$ cat src/rtl/paddle_input_arbiter_if.sv
// rtl/paddle_input_arbiter_if.sv - control and command signals of the paddle input arbiter
interface paddle_input_arbiter_if #(
    parameter int PLAYERS = 2
);
    logic [1:0]           input_mode;
    logic [2*PLAYERS-1:0] btn_n;
    logic [7:0]           rx_data;
    logic                 rx_valid;
    logic [PLAYERS-1:0]   paddle_up;
    logic [PLAYERS-1:0]   paddle_down;
    logic                 mode_settling;

    modport master (
        output input_mode, btn_n, rx_data, rx_valid,
        input  paddle_up, paddle_down, mode_settling
    );

    modport slave (
        input  input_mode, btn_n, rx_data, rx_valid,
        output paddle_up, paddle_down, mode_settling
    );
endinterface

$ cat src/rtl/paddle_input_arbiter.sv
// rtl/paddle_input_arbiter.sv - button/keyboard paddle command arbiter with settle blanking and hold timers
module paddle_input_arbiter #(
    parameter int                   PLAYERS       = 2,
    parameter int                   HOLD_CYCLES   = 30000000,
    parameter int                   SETTLE_CYCLES = 1024,
    parameter logic [8*2*PLAYERS-1:0] KEY_MAP     = {"l", "o", "s", "w"},
    parameter logic [7:0]           STOP_KEY      = 8'h20
) (
    input  logic                  clk,
    input  logic                  rst,
    paddle_input_arbiter_if.slave bus
);
    localparam int TW = (HOLD_CYCLES > 0) ? $clog2(HOLD_CYCLES + 1) : 1;
    localparam int SW = (SETTLE_CYCLES > 0) ? $clog2(SETTLE_CYCLES + 1) : 1;

    logic [1:0]                  r_mode_q,     w_mode_q_nxt;
    logic [SW-1:0]               r_settle_cnt, w_settle_nxt;
    logic [PLAYERS-1:0]          r_up_k,       w_up_k_nxt;
    logic [PLAYERS-1:0]          r_dn_k,       w_dn_k_nxt;
    logic [PLAYERS-1:0][TW-1:0]  r_up_tmr,     w_up_tmr_nxt;
    logic [PLAYERS-1:0][TW-1:0]  r_dn_tmr,     w_dn_tmr_nxt;
    logic [PLAYERS-1:0]          r_paddle_up;
    logic [PLAYERS-1:0]          r_paddle_down;
    logic                        r_settling,   w_settling_nxt;
    logic [PLAYERS-1:0]          w_req_up;
    logic [PLAYERS-1:0]          w_req_dn;

    // Letters compare with bit 5 ignored so upper and lower case map to the same key.
    function automatic logic key_match(input logic [7:0] a, input logic [7:0] b);
        return (a & 8'hDF) == (b & 8'hDF);
    endfunction

    // Next-state of mode tracking, settle counter and key latches, plus the raw requests.
    always_comb begin
        w_mode_q_nxt   = r_mode_q;
        w_settle_nxt   = r_settle_cnt;
        w_up_k_nxt     = r_up_k;
        w_dn_k_nxt     = r_dn_k;
        w_up_tmr_nxt   = r_up_tmr;
        w_dn_tmr_nxt   = r_dn_tmr;
        w_settling_nxt = 1'b0;
        w_req_up       = '0;
        w_req_dn       = '0;

        if (bus.input_mode != r_mode_q) begin
            w_mode_q_nxt   = bus.input_mode;
            w_settle_nxt   = SW'(SETTLE_CYCLES);
            w_settling_nxt = 1'b1;
            w_up_k_nxt     = '0;
            w_dn_k_nxt     = '0;
            w_up_tmr_nxt   = '0;
            w_dn_tmr_nxt   = '0;
        end else if (r_settle_cnt != '0) begin
            // Blanking: bytes are dropped and latches are held clear.
            w_settle_nxt   = r_settle_cnt - SW'(1);
            w_settling_nxt = 1'b1;
            w_up_k_nxt     = '0;
            w_dn_k_nxt     = '0;
            w_up_tmr_nxt   = '0;
            w_dn_tmr_nxt   = '0;
        end else begin
            case (r_mode_q)
                2'd0: begin
                    for (int p = 0; p < PLAYERS; p++) begin
                        w_req_up[p] = ~bus.btn_n[2*p];
                        w_req_dn[p] = ~bus.btn_n[2*p+1];
                    end
                    w_up_k_nxt   = '0;
                    w_dn_k_nxt   = '0;
                    w_up_tmr_nxt = '0;
                    w_dn_tmr_nxt = '0;
                end
                2'd1: begin
                    // Age the timers first so a same-cycle reload below overrides expiry.
                    for (int p = 0; p < PLAYERS; p++) begin
                        if (r_up_tmr[p] != '0) begin
                            w_up_tmr_nxt[p] = r_up_tmr[p] - TW'(1);
                            if (r_up_tmr[p] == TW'(1)) w_up_k_nxt[p] = 1'b0;
                        end
                        if (r_dn_tmr[p] != '0) begin
                            w_dn_tmr_nxt[p] = r_dn_tmr[p] - TW'(1);
                            if (r_dn_tmr[p] == TW'(1)) w_dn_k_nxt[p] = 1'b0;
                        end
                    end
                    if (bus.rx_valid) begin
                        if (bus.rx_data == STOP_KEY) begin
                            w_up_k_nxt   = '0;
                            w_dn_k_nxt   = '0;
                            w_up_tmr_nxt = '0;
                            w_dn_tmr_nxt = '0;
                        end else begin
                            for (int p = 0; p < PLAYERS; p++) begin
                                if (key_match(bus.rx_data, KEY_MAP[16*p +: 8])) begin
                                    w_up_k_nxt[p]   = 1'b1;
                                    w_up_tmr_nxt[p] = TW'(HOLD_CYCLES);
                                    w_dn_k_nxt[p]   = 1'b0;
                                    w_dn_tmr_nxt[p] = '0;
                                end
                                if (key_match(bus.rx_data, KEY_MAP[16*p+8 +: 8])) begin
                                    w_dn_k_nxt[p]   = 1'b1;
                                    w_dn_tmr_nxt[p] = TW'(HOLD_CYCLES);
                                    w_up_k_nxt[p]   = 1'b0;
                                    w_up_tmr_nxt[p] = '0;
                                end
                            end
                        end
                    end
                    w_req_up = w_up_k_nxt;
                    w_req_dn = w_dn_k_nxt;
                end
                default: begin
                    w_up_k_nxt   = '0;
                    w_dn_k_nxt   = '0;
                    w_up_tmr_nxt = '0;
                    w_dn_tmr_nxt = '0;
                end
            endcase
        end
    end

    // State register; outputs are flops with opposing requests cancelled per player.
    always_ff @(posedge clk) begin
        if (rst) begin
            r_mode_q      <= bus.input_mode;
            r_settle_cnt  <= SW'(SETTLE_CYCLES);
            r_up_k        <= '0;
            r_dn_k        <= '0;
            r_up_tmr      <= '0;
            r_dn_tmr      <= '0;
            r_paddle_up   <= '0;
            r_paddle_down <= '0;
            r_settling    <= 1'b1;
        end else begin
            r_mode_q      <= w_mode_q_nxt;
            r_settle_cnt  <= w_settle_nxt;
            r_up_k        <= w_up_k_nxt;
            r_dn_k        <= w_dn_k_nxt;
            r_up_tmr      <= w_up_tmr_nxt;
            r_dn_tmr      <= w_dn_tmr_nxt;
            r_paddle_up   <= w_req_up & ~w_req_dn;
            r_paddle_down <= w_req_dn & ~w_req_up;
            r_settling    <= w_settling_nxt;
        end
    end

    assign bus.paddle_up     = r_paddle_up;
    assign bus.paddle_down   = r_paddle_down;
    assign bus.mode_settling = r_settling;
endmodule

$ cat src/flat_wrapper.sv
// flat-port wrapper written by rule: the top's interface ports become plain ports
module paddle_input_arbiter_flat 
#(
    parameter int                   PLAYERS       = 2,
    parameter int                   HOLD_CYCLES   = 30000000,
    parameter int                   SETTLE_CYCLES = 1024,
    parameter logic [8*2*PLAYERS-1:0] KEY_MAP     = {" ", " ", " ", " "},
    parameter logic [7:0]           STOP_KEY      = 8'h20
)
  (clk, rst, bus_input_mode, bus_btn_n, bus_rx_data, bus_rx_valid, bus_paddle_up, bus_paddle_down, bus_mode_settling);
  paddle_input_arbiter_if #(.PLAYERS(PLAYERS)) bus_i ();
  input  logic clk;
  input  logic rst;
  input wire logic [$bits(bus_i.input_mode)-1:0] bus_input_mode;
  input wire logic [$bits(bus_i.btn_n)-1:0] bus_btn_n;
  input wire logic [$bits(bus_i.rx_data)-1:0] bus_rx_data;
  input wire logic [$bits(bus_i.rx_valid)-1:0] bus_rx_valid;
  output wire logic [$bits(bus_i.paddle_up)-1:0] bus_paddle_up;
  output wire logic [$bits(bus_i.paddle_down)-1:0] bus_paddle_down;
  output wire logic [$bits(bus_i.mode_settling)-1:0] bus_mode_settling;
  assign bus_i.input_mode = bus_input_mode;
  assign bus_i.btn_n = bus_btn_n;
  assign bus_i.rx_data = bus_rx_data;
  assign bus_i.rx_valid = bus_rx_valid;
  assign bus_paddle_up = bus_i.paddle_up;
  assign bus_paddle_down = bus_i.paddle_down;
  assign bus_mode_settling = bus_i.mode_settling;
  paddle_input_arbiter #(.PLAYERS(PLAYERS), .HOLD_CYCLES(HOLD_CYCLES), .SETTLE_CYCLES(SETTLE_CYCLES), .KEY_MAP(KEY_MAP), .STOP_KEY(STOP_KEY)) u_core (.clk(clk), .rst(rst), .bus(bus_i));
endmodule
$ cat config.mk
export PLATFORM = asap7
export DESIGN_NAME = paddle_input_arbiter_flat
export DESIGN_NICKNAME = d
export VERILOG_FILES = /design/src/rtl/paddle_input_arbiter_if.sv /design/src/rtl/paddle_input_arbiter.sv /design/src/flat_wrapper.sv
export SDC_FILE = /design/constraint.sdc
export NUM_CORES = 1
export LEC_CHECK = 0
export BUFFER_PORTS_ARGS = -buffer_cell BUFx4_ASAP7_75t_R
export CORE_UTILIZATION = 55
export CORNER = WC
export CTS_CLUSTER_DIAMETER = 10
export DETAILED_ROUTE_END_ITERATION = 8
export PLACE_DENSITY = 0.74
export SETUP_SLACK_MARGIN = 15.0
export SKIP_LAST_GASP = 1
export SYNTH_ARGS = -nofsm -noshare
export SYNTH_HDL_FRONTEND = slang
export SYNTH_SLANG_ARGS = --single-unit
$ cat constraint.sdc
# times in ps, capacitances in fF
create_clock -name clk -period 660 [get_ports clk]
set_input_delay 66 -clock clk [delete_from_list [all_inputs] [get_ports clk]]
set_output_delay 66 -clock clk [all_outputs]
set_load 0.5 [all_outputs]
==> out/metrics.yaml, run 1 <==
relSlewSlack: 0.522
layout-drive-gt1-share: 0.383
final_cell_mix: "DFFHQNx1 (122), AND2x2 (67), AND3x1 (65), XNOR2x2 (45), OA21x2 (42)"
grtUsageTotal: 0.0797
grt_pass1_wl_um: 2180
final_nets: 636
cts_resized: 0
setup_tns_ps: 0
place_congestion: 0.534
dr_wl_m4_um: 62
route.vias.total: 5078
initial_core_util: 0.561
htreeDepth: 4
status: "finished, final reports clean"
core_um2: 150
cts_tree: "done"
first_iter_violations: 119
synth_cell_types: 31
die_x_um: 14.4
powerDensity_mw_per_mm2: 4460
min_period_ps: 566
cp-startpoint: "u_core.r_settle_cnt[0]"
diodes: 0
die_y_um: 14.4
timing.final.crit_share: 0.858
wl_m3_um: 663
crit_type: "reg2reg"
root_buffer: "BUFx4"
cp.required_ps: 759
synth_ff_type: "DFFHQNx1"
slew_violations: 0
path_cells: "AND4x2, AND3x2, AND4x1, AND2x4, BUFx2, OA21x2"
overflow: 0
skew_ps: 9.36
top_layer: "M5"
leakage_nw: 1490
drc: 0
ys_seq_area_frac: 0.424
regToRegStartpoint: "u_core.r_settle_cnt[0]"
r2r_cells: 6
syn_inst: 592
start_kind: "flop"
whs_ps: 5.67
grt_max_degree: 28
timing.fmax_ghz: 1.77
hold_path_depth: 3
wirelength_m2_um: 529
synth-seq-cells: 122
async_reset_ff_frac: 0
endpoint_kind: "flop"
worst_pin_slew_ps: 153
arrival_ps: 666
clk_pin_slew_ps: 21
final_common_cell: "DFFHQNx1"
hold_viol: 0
yosysWarnings: 1
syn_area_per_cell_um2: 0.142
cts_buffers: 17
drtAntennaViolNets: 0
pin_count: 22
critical_path.max_fanout: 27
grt_pass1_vias: 5001
syn_to_final_growth_pct: 12.0
clock-sinks: 122
place_hpwl_um: 907
portBuffers: 21
drv_cap: 0
rsz0062_at_grt: "false"
vias_per_cell: 7.03
wl_per_cell_um: 1.78
wirelength_um: 1280
die-area_um2: 206
synth.net_count: 609
ir_drop_v: 0.00186
clk_latency_ps: 124
hold_class: "in2reg"
min-delay-start: "bus_btn_n[2]"
clockBufferDepth: 2
cpPeakStageDelay_ps: 101
setup_violations: 0
cp_slowest_cell: "DFFHQNx1"
rows: 45
first_pass_iters: 3
syn-cell-area_um2: 83.9
-- cell usage after synthesis (12+ instances only) --
master | number | share of area
NOR2x1 | 39 | 0.041
AND4x1 | 38 | 0.046
BUFx2 | 18 | 0.016
AOI21x1 | 21 | 0.029
AND2x2 | 67 | 0.070
AO21x1 | 27 | 0.028
NAND3x1 | 12 | 0.023
XNOR2x2 | 45 | 0.086
INVx1 | 20 | 0.010
OA21x2 | 42 | 0.051
AND3x1 | 65 | 0.068
DFFHQNx1 | 122 | 0.42
AND5x1 | 13 | 0.018
-- path summary, 6_finish.rpt --
kind / endpoint / slack, ps
setup / recovery: u_core.r_dn_tmr[5] / 94
setup reg to reg: u_core.r_dn_tmr[5] / 94
hold / removal: u_core.bus.paddle_up[1] / 6
hold reg to reg: u_core.r_up_tmr[24] / 83
-- critical path: cells and delay by family, from the launching register on --
kind            cells  cell delay (ps)
compound gates      1               48
buf+inv             1               81
flops               1              101
simple gates        4              310
-- power by group --
group / switching (mW) / leakage [nW] / internal (mW) / total, mW
registers: 0.00156 / 309 / 0.175 / 0.177
logic: 0.00596 / 1050 / 0.00947 / 0.0165
clock network: 0.0708 / 133 / 0.155 / 0.226
-- layer usage --
layer  vias to the layer above  global-route usage
M6                           0                   0
M7                           -                   0
M5                           0              0.0244
M3                         144               0.164
M1                        2138                   -
M4                          30              0.0263
M2                        2766               0.173
-- layout make-up --
type	count	area [um^2]
inverters	20	0.875
clock buffers	28	6.15
repair buffers	30	2.81
multi-input cells	428	45.7
well taps	90	2.62
flip-flops and latches	122	35.6
clock inverters	4	0.321
fillers	730	55.6
-- kinds of logic (layout without fill, tap and decap cells) --
kind of cell | Yosys count | count (layout) | synth area share
AND/OR/NAND/NOR | 272 | 272 | 0.314
flip-flops | 122 | 122 | 0.424
AO/OA/AOI/OAI | 105 | 105 | 0.133
XOR/XNOR | 51 | 51 | 0.0976
buffers and inverters | 42 | 82 | 0.0323
-- metrics by stage --
| stage | std cells | worst slack [ps] | cell area, um^2 | power (mW) | utilization |
|---|---|---|---|---|---|
| after detailed placement | 685 | 94.3 | 87.2 | 0.199 | 0.583 |
| after global placement | 685 | 105 | 87.2 | 0.198 | 0.583 |
| final | 722 | 93.6 | 94.0 | 0.420 | 0.628 |
| after floorplan | 592 | 176 | 83.9 | 0.196 | - |
| after global routing | 722 | 69.8 | 94.0 | 0.429 | 0.628 |
| after CTS | 722 | 93.7 | 94.0 | 0.421 | 0.628 |
-- flip-flops by register name, indices dropped and copies added, names as in the netlist --
signal and count:
u_core.bus.mode_settling 1, u_core.bus.paddle_down 2, u_core.bus.paddle_up 2, u_core.r_dn_k 2, u_core.r_dn_tmr 50, u_core.r_mode_q 2, u_core.r_settle_cnt 11, u_core.r_up_k 2
u_core.r_up_tmr 50
-- what timing repair did --
| item | in CTS | in global routing |
|---|---|---|
| hold buffers | 5 | 0 |
| setup buffers | 0 | 0 |
| hold endpoints to repair | 4 | 0 |
No activity file was read; power rests on OpenSTA's default activity.
==> inputs of run 2 (changes only) <==
--- a/config.mk
+++ b/config.mk
@@ -10,9 +10,10 @@
 export CORNER = WC
 export CTS_CLUSTER_DIAMETER = 10
 export DETAILED_ROUTE_END_ITERATION = 8
-export PLACE_DENSITY = 0.74
+export PLACE_DENSITY = 0.78
 export SETUP_SLACK_MARGIN = 15.0
 export SKIP_LAST_GASP = 1
+export SLEW_MARGIN = 20
 export SYNTH_ARGS = -nofsm -noshare
 export SYNTH_HDL_FRONTEND = slang
 export SYNTH_SLANG_ARGS = --single-unit
==> constraint.sdc (replaced) <==
# times in ps, capacitances in fF
create_clock -name clk -period 523 [get_ports clk]
set_input_delay 52.3 -clock clk [delete_from_list [all_inputs] [get_ports clk]]
set_output_delay 52.3 -clock clk [all_outputs]
set_load 0.5 [all_outputs]
==> out/metrics.yaml, run 2 (synthesized netlist as in run 1, its figures left out) <==
clk_latency_ps: 122  # about the same
arrival_ps: 582  # -84 ps
pin_count: 22  # unchanged
grt_pass1_wl_um: 2180  # about the same
slew_violations: 0  # unchanged
worst_pin_slew_ps: 132  # -20.9 ps
regToRegStartpoint: "u_core.r_mode_q[1]"
syn_to_final_growth_pct: 13.6
root_buffer: "BUFx4"
place_hpwl_um: 923  # +1.8%
timing.final.crit_share: 0.924  # +0.0659
drtAntennaViolNets: 0  # unchanged
wl_m3_um: 652  # -1.7%
route.vias.total: 5249  # +3.4%
hold_path_depth: 4  # +1
powerDensity_mw_per_mm2: 5330  # +19%
rsz0062_at_grt: "false"
core_um2: 150  # unchanged
top_layer: "M5"
portBuffers: 21  # unchanged
ff2ff_setup_slack_ps: 40  # -54 ps
start_kind: "flop"
grt_pass1_vias: 5095  # +1.9%
layout-drive-gt1-share: 0.406  # +0.0235
vias_per_cell: 7.03  # about the same
n_fill_cell: 735  # +0.68%
wl_per_cell_um: 1.73  # -2.6%
first_pass_iters: 3  # unchanged
clockBufferDepth: 2  # unchanged
min-delay-start: "bus_rx_data[5]"
grtUsageTotal: 0.0795  # -0.000229
grt_max_degree: 29  # +3.6%
wirelength_um: 1290  # +0.78%
ir_drop_v: 0.00204  # +9.7%
drc: 0  # unchanged
multi_input_area_um2: 45.7  # unchanged
cts_resized: 0  # unchanged
cpPeakStageDelay_ps: 97  # -5 ps
critical_path.max_fanout: 10  # -63%
cp-startpoint: "u_core.r_mode_q[1]"
r2r_cells: 6  # unchanged
rows: 45  # unchanged
top_regs: "u_core.r_dn_tmr: 50 flops, u_core.r_up_tmr: 50 flops, u_core.r_settle_cnt: 11 flops"
initial_core_util: 0.561  # unchanged
r2r-end: "u_core.r_up_tmr[19]"
setup_tns_ps: 0  # unchanged
diodes: 0  # unchanged
place_congestion: 0.552  # +3.4%
crit_path_frequent_cell: "AND3x1"
die-area_um2: 206  # unchanged
cp.required_ps: 622  # -138 ps
htreeDepth: 4  # unchanged
crit_type: "reg2reg"
min_period_ps: 483  # -83.1 ps
timing.fmax_ghz: 2.07  # +17%
leakage_nw: 1520  # +1.8%
dr_wl_m4_um: 71  # +15%
final_nets: 661  # +3.9%
first_iter_violations: 120  # +0.84%
status: "finished, final reports clean"
overflow: 0  # unchanged
die_x_um: 14.4  # unchanged
cp_slowest_cell: "DFFHQNx1"
cts_buffers: 17  # unchanged
endpoint_kind: "flop"
hold_class: "in2reg"
setup_violations: 0  # unchanged
drv_cap: 0  # unchanged
relSlewSlack: 0.588  # +0.0654
cts_tree: "done"
hold_end: "u_core.r_dn_k[0]"
wirelength_m2_um: 544  # +2.8%
clock-sinks: 122  # unchanged
seq_area_um2: 35.6  # unchanged
skew_ps: 7.63  # -1.73 ps
final_cell_mix: "DFFHQNx1 (122), AND2x2 (67), AND3x1 (65), XNOR2x2 (45), OA21x2 (42)"
clk_pin_slew_ps: 21  # about the same
hold_viol: 0  # unchanged
final_common_cell: "DFFHQNx1"
path_cells: "XOR2x2, AND3x1, AND4x1, BUFx3, AND3x1, OA21x2"
die_y_um: 14.4  # unchanged
final_util: 0.637  # +0.00897
==> run 2: changes by cell type in the layout (fill, tap and decap cells not counted), sizes merged <==
| cell | before | now |
|---|---|---|
| BUF | 58 | 81 |
| INV | 24 | 26 |
==> run 2: area by class of cell <==
class | count | share of cell area
clock inverters | 6 | 0.00489
repair buffers | 55 | 0.0498
inverters | 20 | 0.00917
well taps | 90 | 0.0275
clock buffers | 26 | 0.0567
multi-input cells | 428 | 0.479
flip-flops and latches | 122 | 0.373
==> run 2: what timing repair did <==
action,in CTS,in global routing
setup buffers,0,0
hold buffers,10,0
endpoints found under the hold margin,5,0
==> run 2: worst max path at each step <==
stage / to / slack (ps)
finish: u_core.r_up_tmr[19] / 40
global route: u_core.r_up_tmr[7] / 28
CTS: u_core.r_up_tmr[19] / 39
detailed placement: u_core.r_up_tmr[7] / 40
global placement: u_core.r_up_tmr[0] / 48
floorplan: u_core.r_up_tmr[40] / 39
==> run 2: per-layer routing <==
metal  track usage  vias to the layer above
M5          0.0196                        0
M6               0                        0
M2           0.173                     2882
M3           0.161                      148
M7               0                        -
M1               -                     2188
M4          0.0333                       31
==> run 2: worst max-delay path, delay by kind of cell, from the launching register on <==
| kind | cells | cell delay [ps] |
|---|---|---|
| AND/OR/NAND/NOR | 3 | 204 |
| flip-flops | 1 | 97 |
| XOR/XNOR | 1 | 59 |
| AO/OA/AOI/OAI | 1 | 51 |
| buffers and inverters | 1 | 48 |
==> run 2: metrics by stage <==
stage	total power [mW]	hold slack, ps	setup slack, ps	std cells	area (um^2)
after global placement	0.252	75.3	47.7	705	88.7
after global routing	0.519	2.92	28.2	747	95.4
after detailed placement	0.252	75.5	39.9	705	88.7
after CTS	0.511	5.43	38.6	747	95.4
after floorplan	0.246	61.1	39.0	592	83.9
final	0.508	11.4	39.7	747	95.4
==> run 2: where the power goes <==
group	total, mW	leakage, nW	switching (mW)	internal (mW)
logic	0.0237	1090	0.00889	0.0137
registers	0.223	309	0.00146	0.221
clock network	0.262	119	0.0900	0.172
total	0.508	1520	0.100	0.407
==> inputs of run 3 (changes only) <==
==> constraint.sdc (replaced) <==
# times in ps, capacitances in fF
create_clock -name clk -period 518 [get_ports clk]
set_input_delay 51.8 -clock clk [delete_from_list [all_inputs] [get_ports clk]]
set_output_delay 51.8 -clock clk [all_outputs]
set_load 0.5 [all_outputs]
==> out/metrics.yaml, run 3 (synthesized netlist as in run 1, its figures left out) <==
instances_no_fill: 747  # unchanged
start_kind: "flop"
leakage_nw: 1530  # +0.36%
n_fill_cell: 727  # -1.1%
die_y_um: 14.4  # unchanged
slew_violations: 0  # unchanged
clockPowerShare: 0.527  # +0.011
die_x_um: 14.4  # unchanged
clk_pin_slew_ps: 22  # about the same
cp.required_ps: 616  # -5 ps
die-area_um2: 206  # unchanged
place_congestion: 0.540  # -2.2%
place_ws_ps: 28.5  # -11.4 ps
rsz0062_at_grt: "false"
pin_count: 22  # unchanged
hold_end: "u_core.r_dn_k[0]"
switching_share: 0.191  # -0.00611
power_switching_mw: 0.101  # +0.23%
htreeDepth: 4  # unchanged
first_iter_violations: 106  # -12%
worst_pin_slew_ps: 136  # +4.13 ps
clk_latency_ps: 122  # about the same
grt_max_degree: 28  # -3.4%
drv_cap: 0  # unchanged
relSlewSlack: 0.575  # -0.0129
initial_core_util: 0.561  # unchanged
skew_ps: 7.96  # +0.328 ps
intPower_mw: 0.424  # +4.2%
ff2ff_setup_slack_ps: 30  # -10 ps
hold_viol: 0  # unchanged
root_buffer: "BUFx4"
min-delay-start: "bus_rx_data[5]"
core_um2: 150  # unchanged
overflow: 0  # unchanged
cts_buffers: 17  # unchanged
regToRegStartpoint: "u_core.r_settle_cnt[6]"
whs_ps: 9.36  # -2.04 ps
final_cell_mix: "DFFHQNx1 (122), AND2x2 (67), AND3x1 (65), XNOR2x2 (45), OA21x2 (42)"
dpl.cell_count: 705  # unchanged
final_util: 0.640  # +0.00214
top_regs: "u_core.r_dn_tmr: 50 flops, u_core.r_up_tmr: 50 flops, u_core.r_settle_cnt: 11 flops"
hold_path_depth: 4  # unchanged
diodes: 0  # unchanged
final_nets: 661  # unchanged
route.vias.total: 5241  # -0.15%
grt_pass1_vias: 5021  # -1.5%
ir_drop_v: 0.00228  # +12%
r2r_cells: 6  # unchanged
wl_per_cell_um: 1.74  # +0.39%
status: "finished, final reports clean"
timing.final.crit_share: 0.942  # +0.0177
arrival_ps: 586  # +4 ps
layout-drive-gt1-share: 0.406  # unchanged
layout_setup_ws_ps: 30.2  # -9.53 ps
drc: 0  # unchanged
first_pass_iters: 4  # +1
powerDensity_mw_per_mm2: 5500  # +3.1%
rows: 45  # unchanged
hold_class: "in2reg"
syn_to_final_growth_pct: 14.0
comb_power_share: 0.046  # about the same
cts_tree: "done"
place_hpwl_um: 926  # +0.31%
r2r-end: "u_core.r_up_tmr[0]"
grtUsageTotal: 0.0803  # +0.000822
drtAntennaViolNets: 0  # unchanged
vias_per_cell: 7.02  # -0.15%
place_area_um2: 88.7  # about the same
portBuffers: 21  # unchanged
crit_type: "reg2reg"
grt_pass1_wl_um: 2200  # +0.78%
timing.fmax_ghz: 2.05  # -0.93%
endpoint_kind: "flop"
final_area_um2: 95.7  # +0.34%
critical_path.max_fanout: 21  # +11
seqPwrFrac: 0.427  # -0.011
final_common_cell: "DFFHQNx1"
wirelength_um: 1300  # +0.39%
setup_tns_ps: 0  # unchanged
min_period_ps: 488  # +4.53 ps
clock-sinks: 122  # unchanged
setup_violations: 0  # unchanged
total_power_mw: 0.526  # +3.4%
clockBufferDepth: 2  # unchanged
## run 3: how the worst max path moves through the flow
stage	start	endpoint	slack, ps	cells after the start
after floorplan	u_core.r_up_tmr[26]	u_core.r_up_tmr[40]	34	7
after global placement	u_core.r_settle_cnt[6]	u_core.r_up_tmr[0]	38	6
after detailed placement	u_core.r_settle_cnt[6]	u_core.r_up_tmr[0]	29	6
after CTS	u_core.r_settle_cnt[6]	u_core.r_up_tmr[0]	24	6
after global routing	u_core.r_settle_cnt[6]	u_core.r_up_tmr[0]	21	6
final	u_core.r_settle_cnt[6]	u_core.r_up_tmr[0]	30	6
## run 3: timing repair
action / in CTS / in global routing
resized for setup: 0 / 1
hold buffers: 9 / 1
setup buffers: 0 / 0
endpoints found under the setup margin: 0 / 9
hold endpoints to repair: 5 / 1
## run 3: routing by layer
layer  routed length [um]  track usage  vias to the layer above
M1                      -            -                     2187
M2                    530        0.172                     2859
M3                    664        0.166                      168
M4                     79       0.0289                       27
M5                     22       0.0228                        0
M6                      0            0                        0
M7                      0            0                        -
## run 3: layout make-up
class,count,area [um^2],share of cell area
multi-input cells,428,45.7,0.477
clock inverters,5,0.394,0.00411
repair buffers,55,4.75,0.0497
well taps,90,2.62,0.0274
inverters,20,0.875,0.00914
clock buffers,27,5.80,0.0607
flip-flops and latches,122,35.6,0.372
## run 3: power groups by stage
stage | clock network, mW | registers [mW] | logic [mW]
floorplan | 0 | 0.232 | 0.0167
global placement | 0 | 0.232 | 0.0224
detailed placement | 0 | 0.232 | 0.0229
CTS | 0.279 | 0.225 | 0.0240
global route | 0.288 | 0.225 | 0.0249
finish | 0.277 | 0.225 | 0.0242
## run 3: worst max-delay path, stage by stage, from the launching register on
cell and delay (ps):
DFFHQNx1 94, AND4x1 61, AND3x2 49, AND4x1 86, AND2x4 66, BUFx4f 59
AND3x1 42
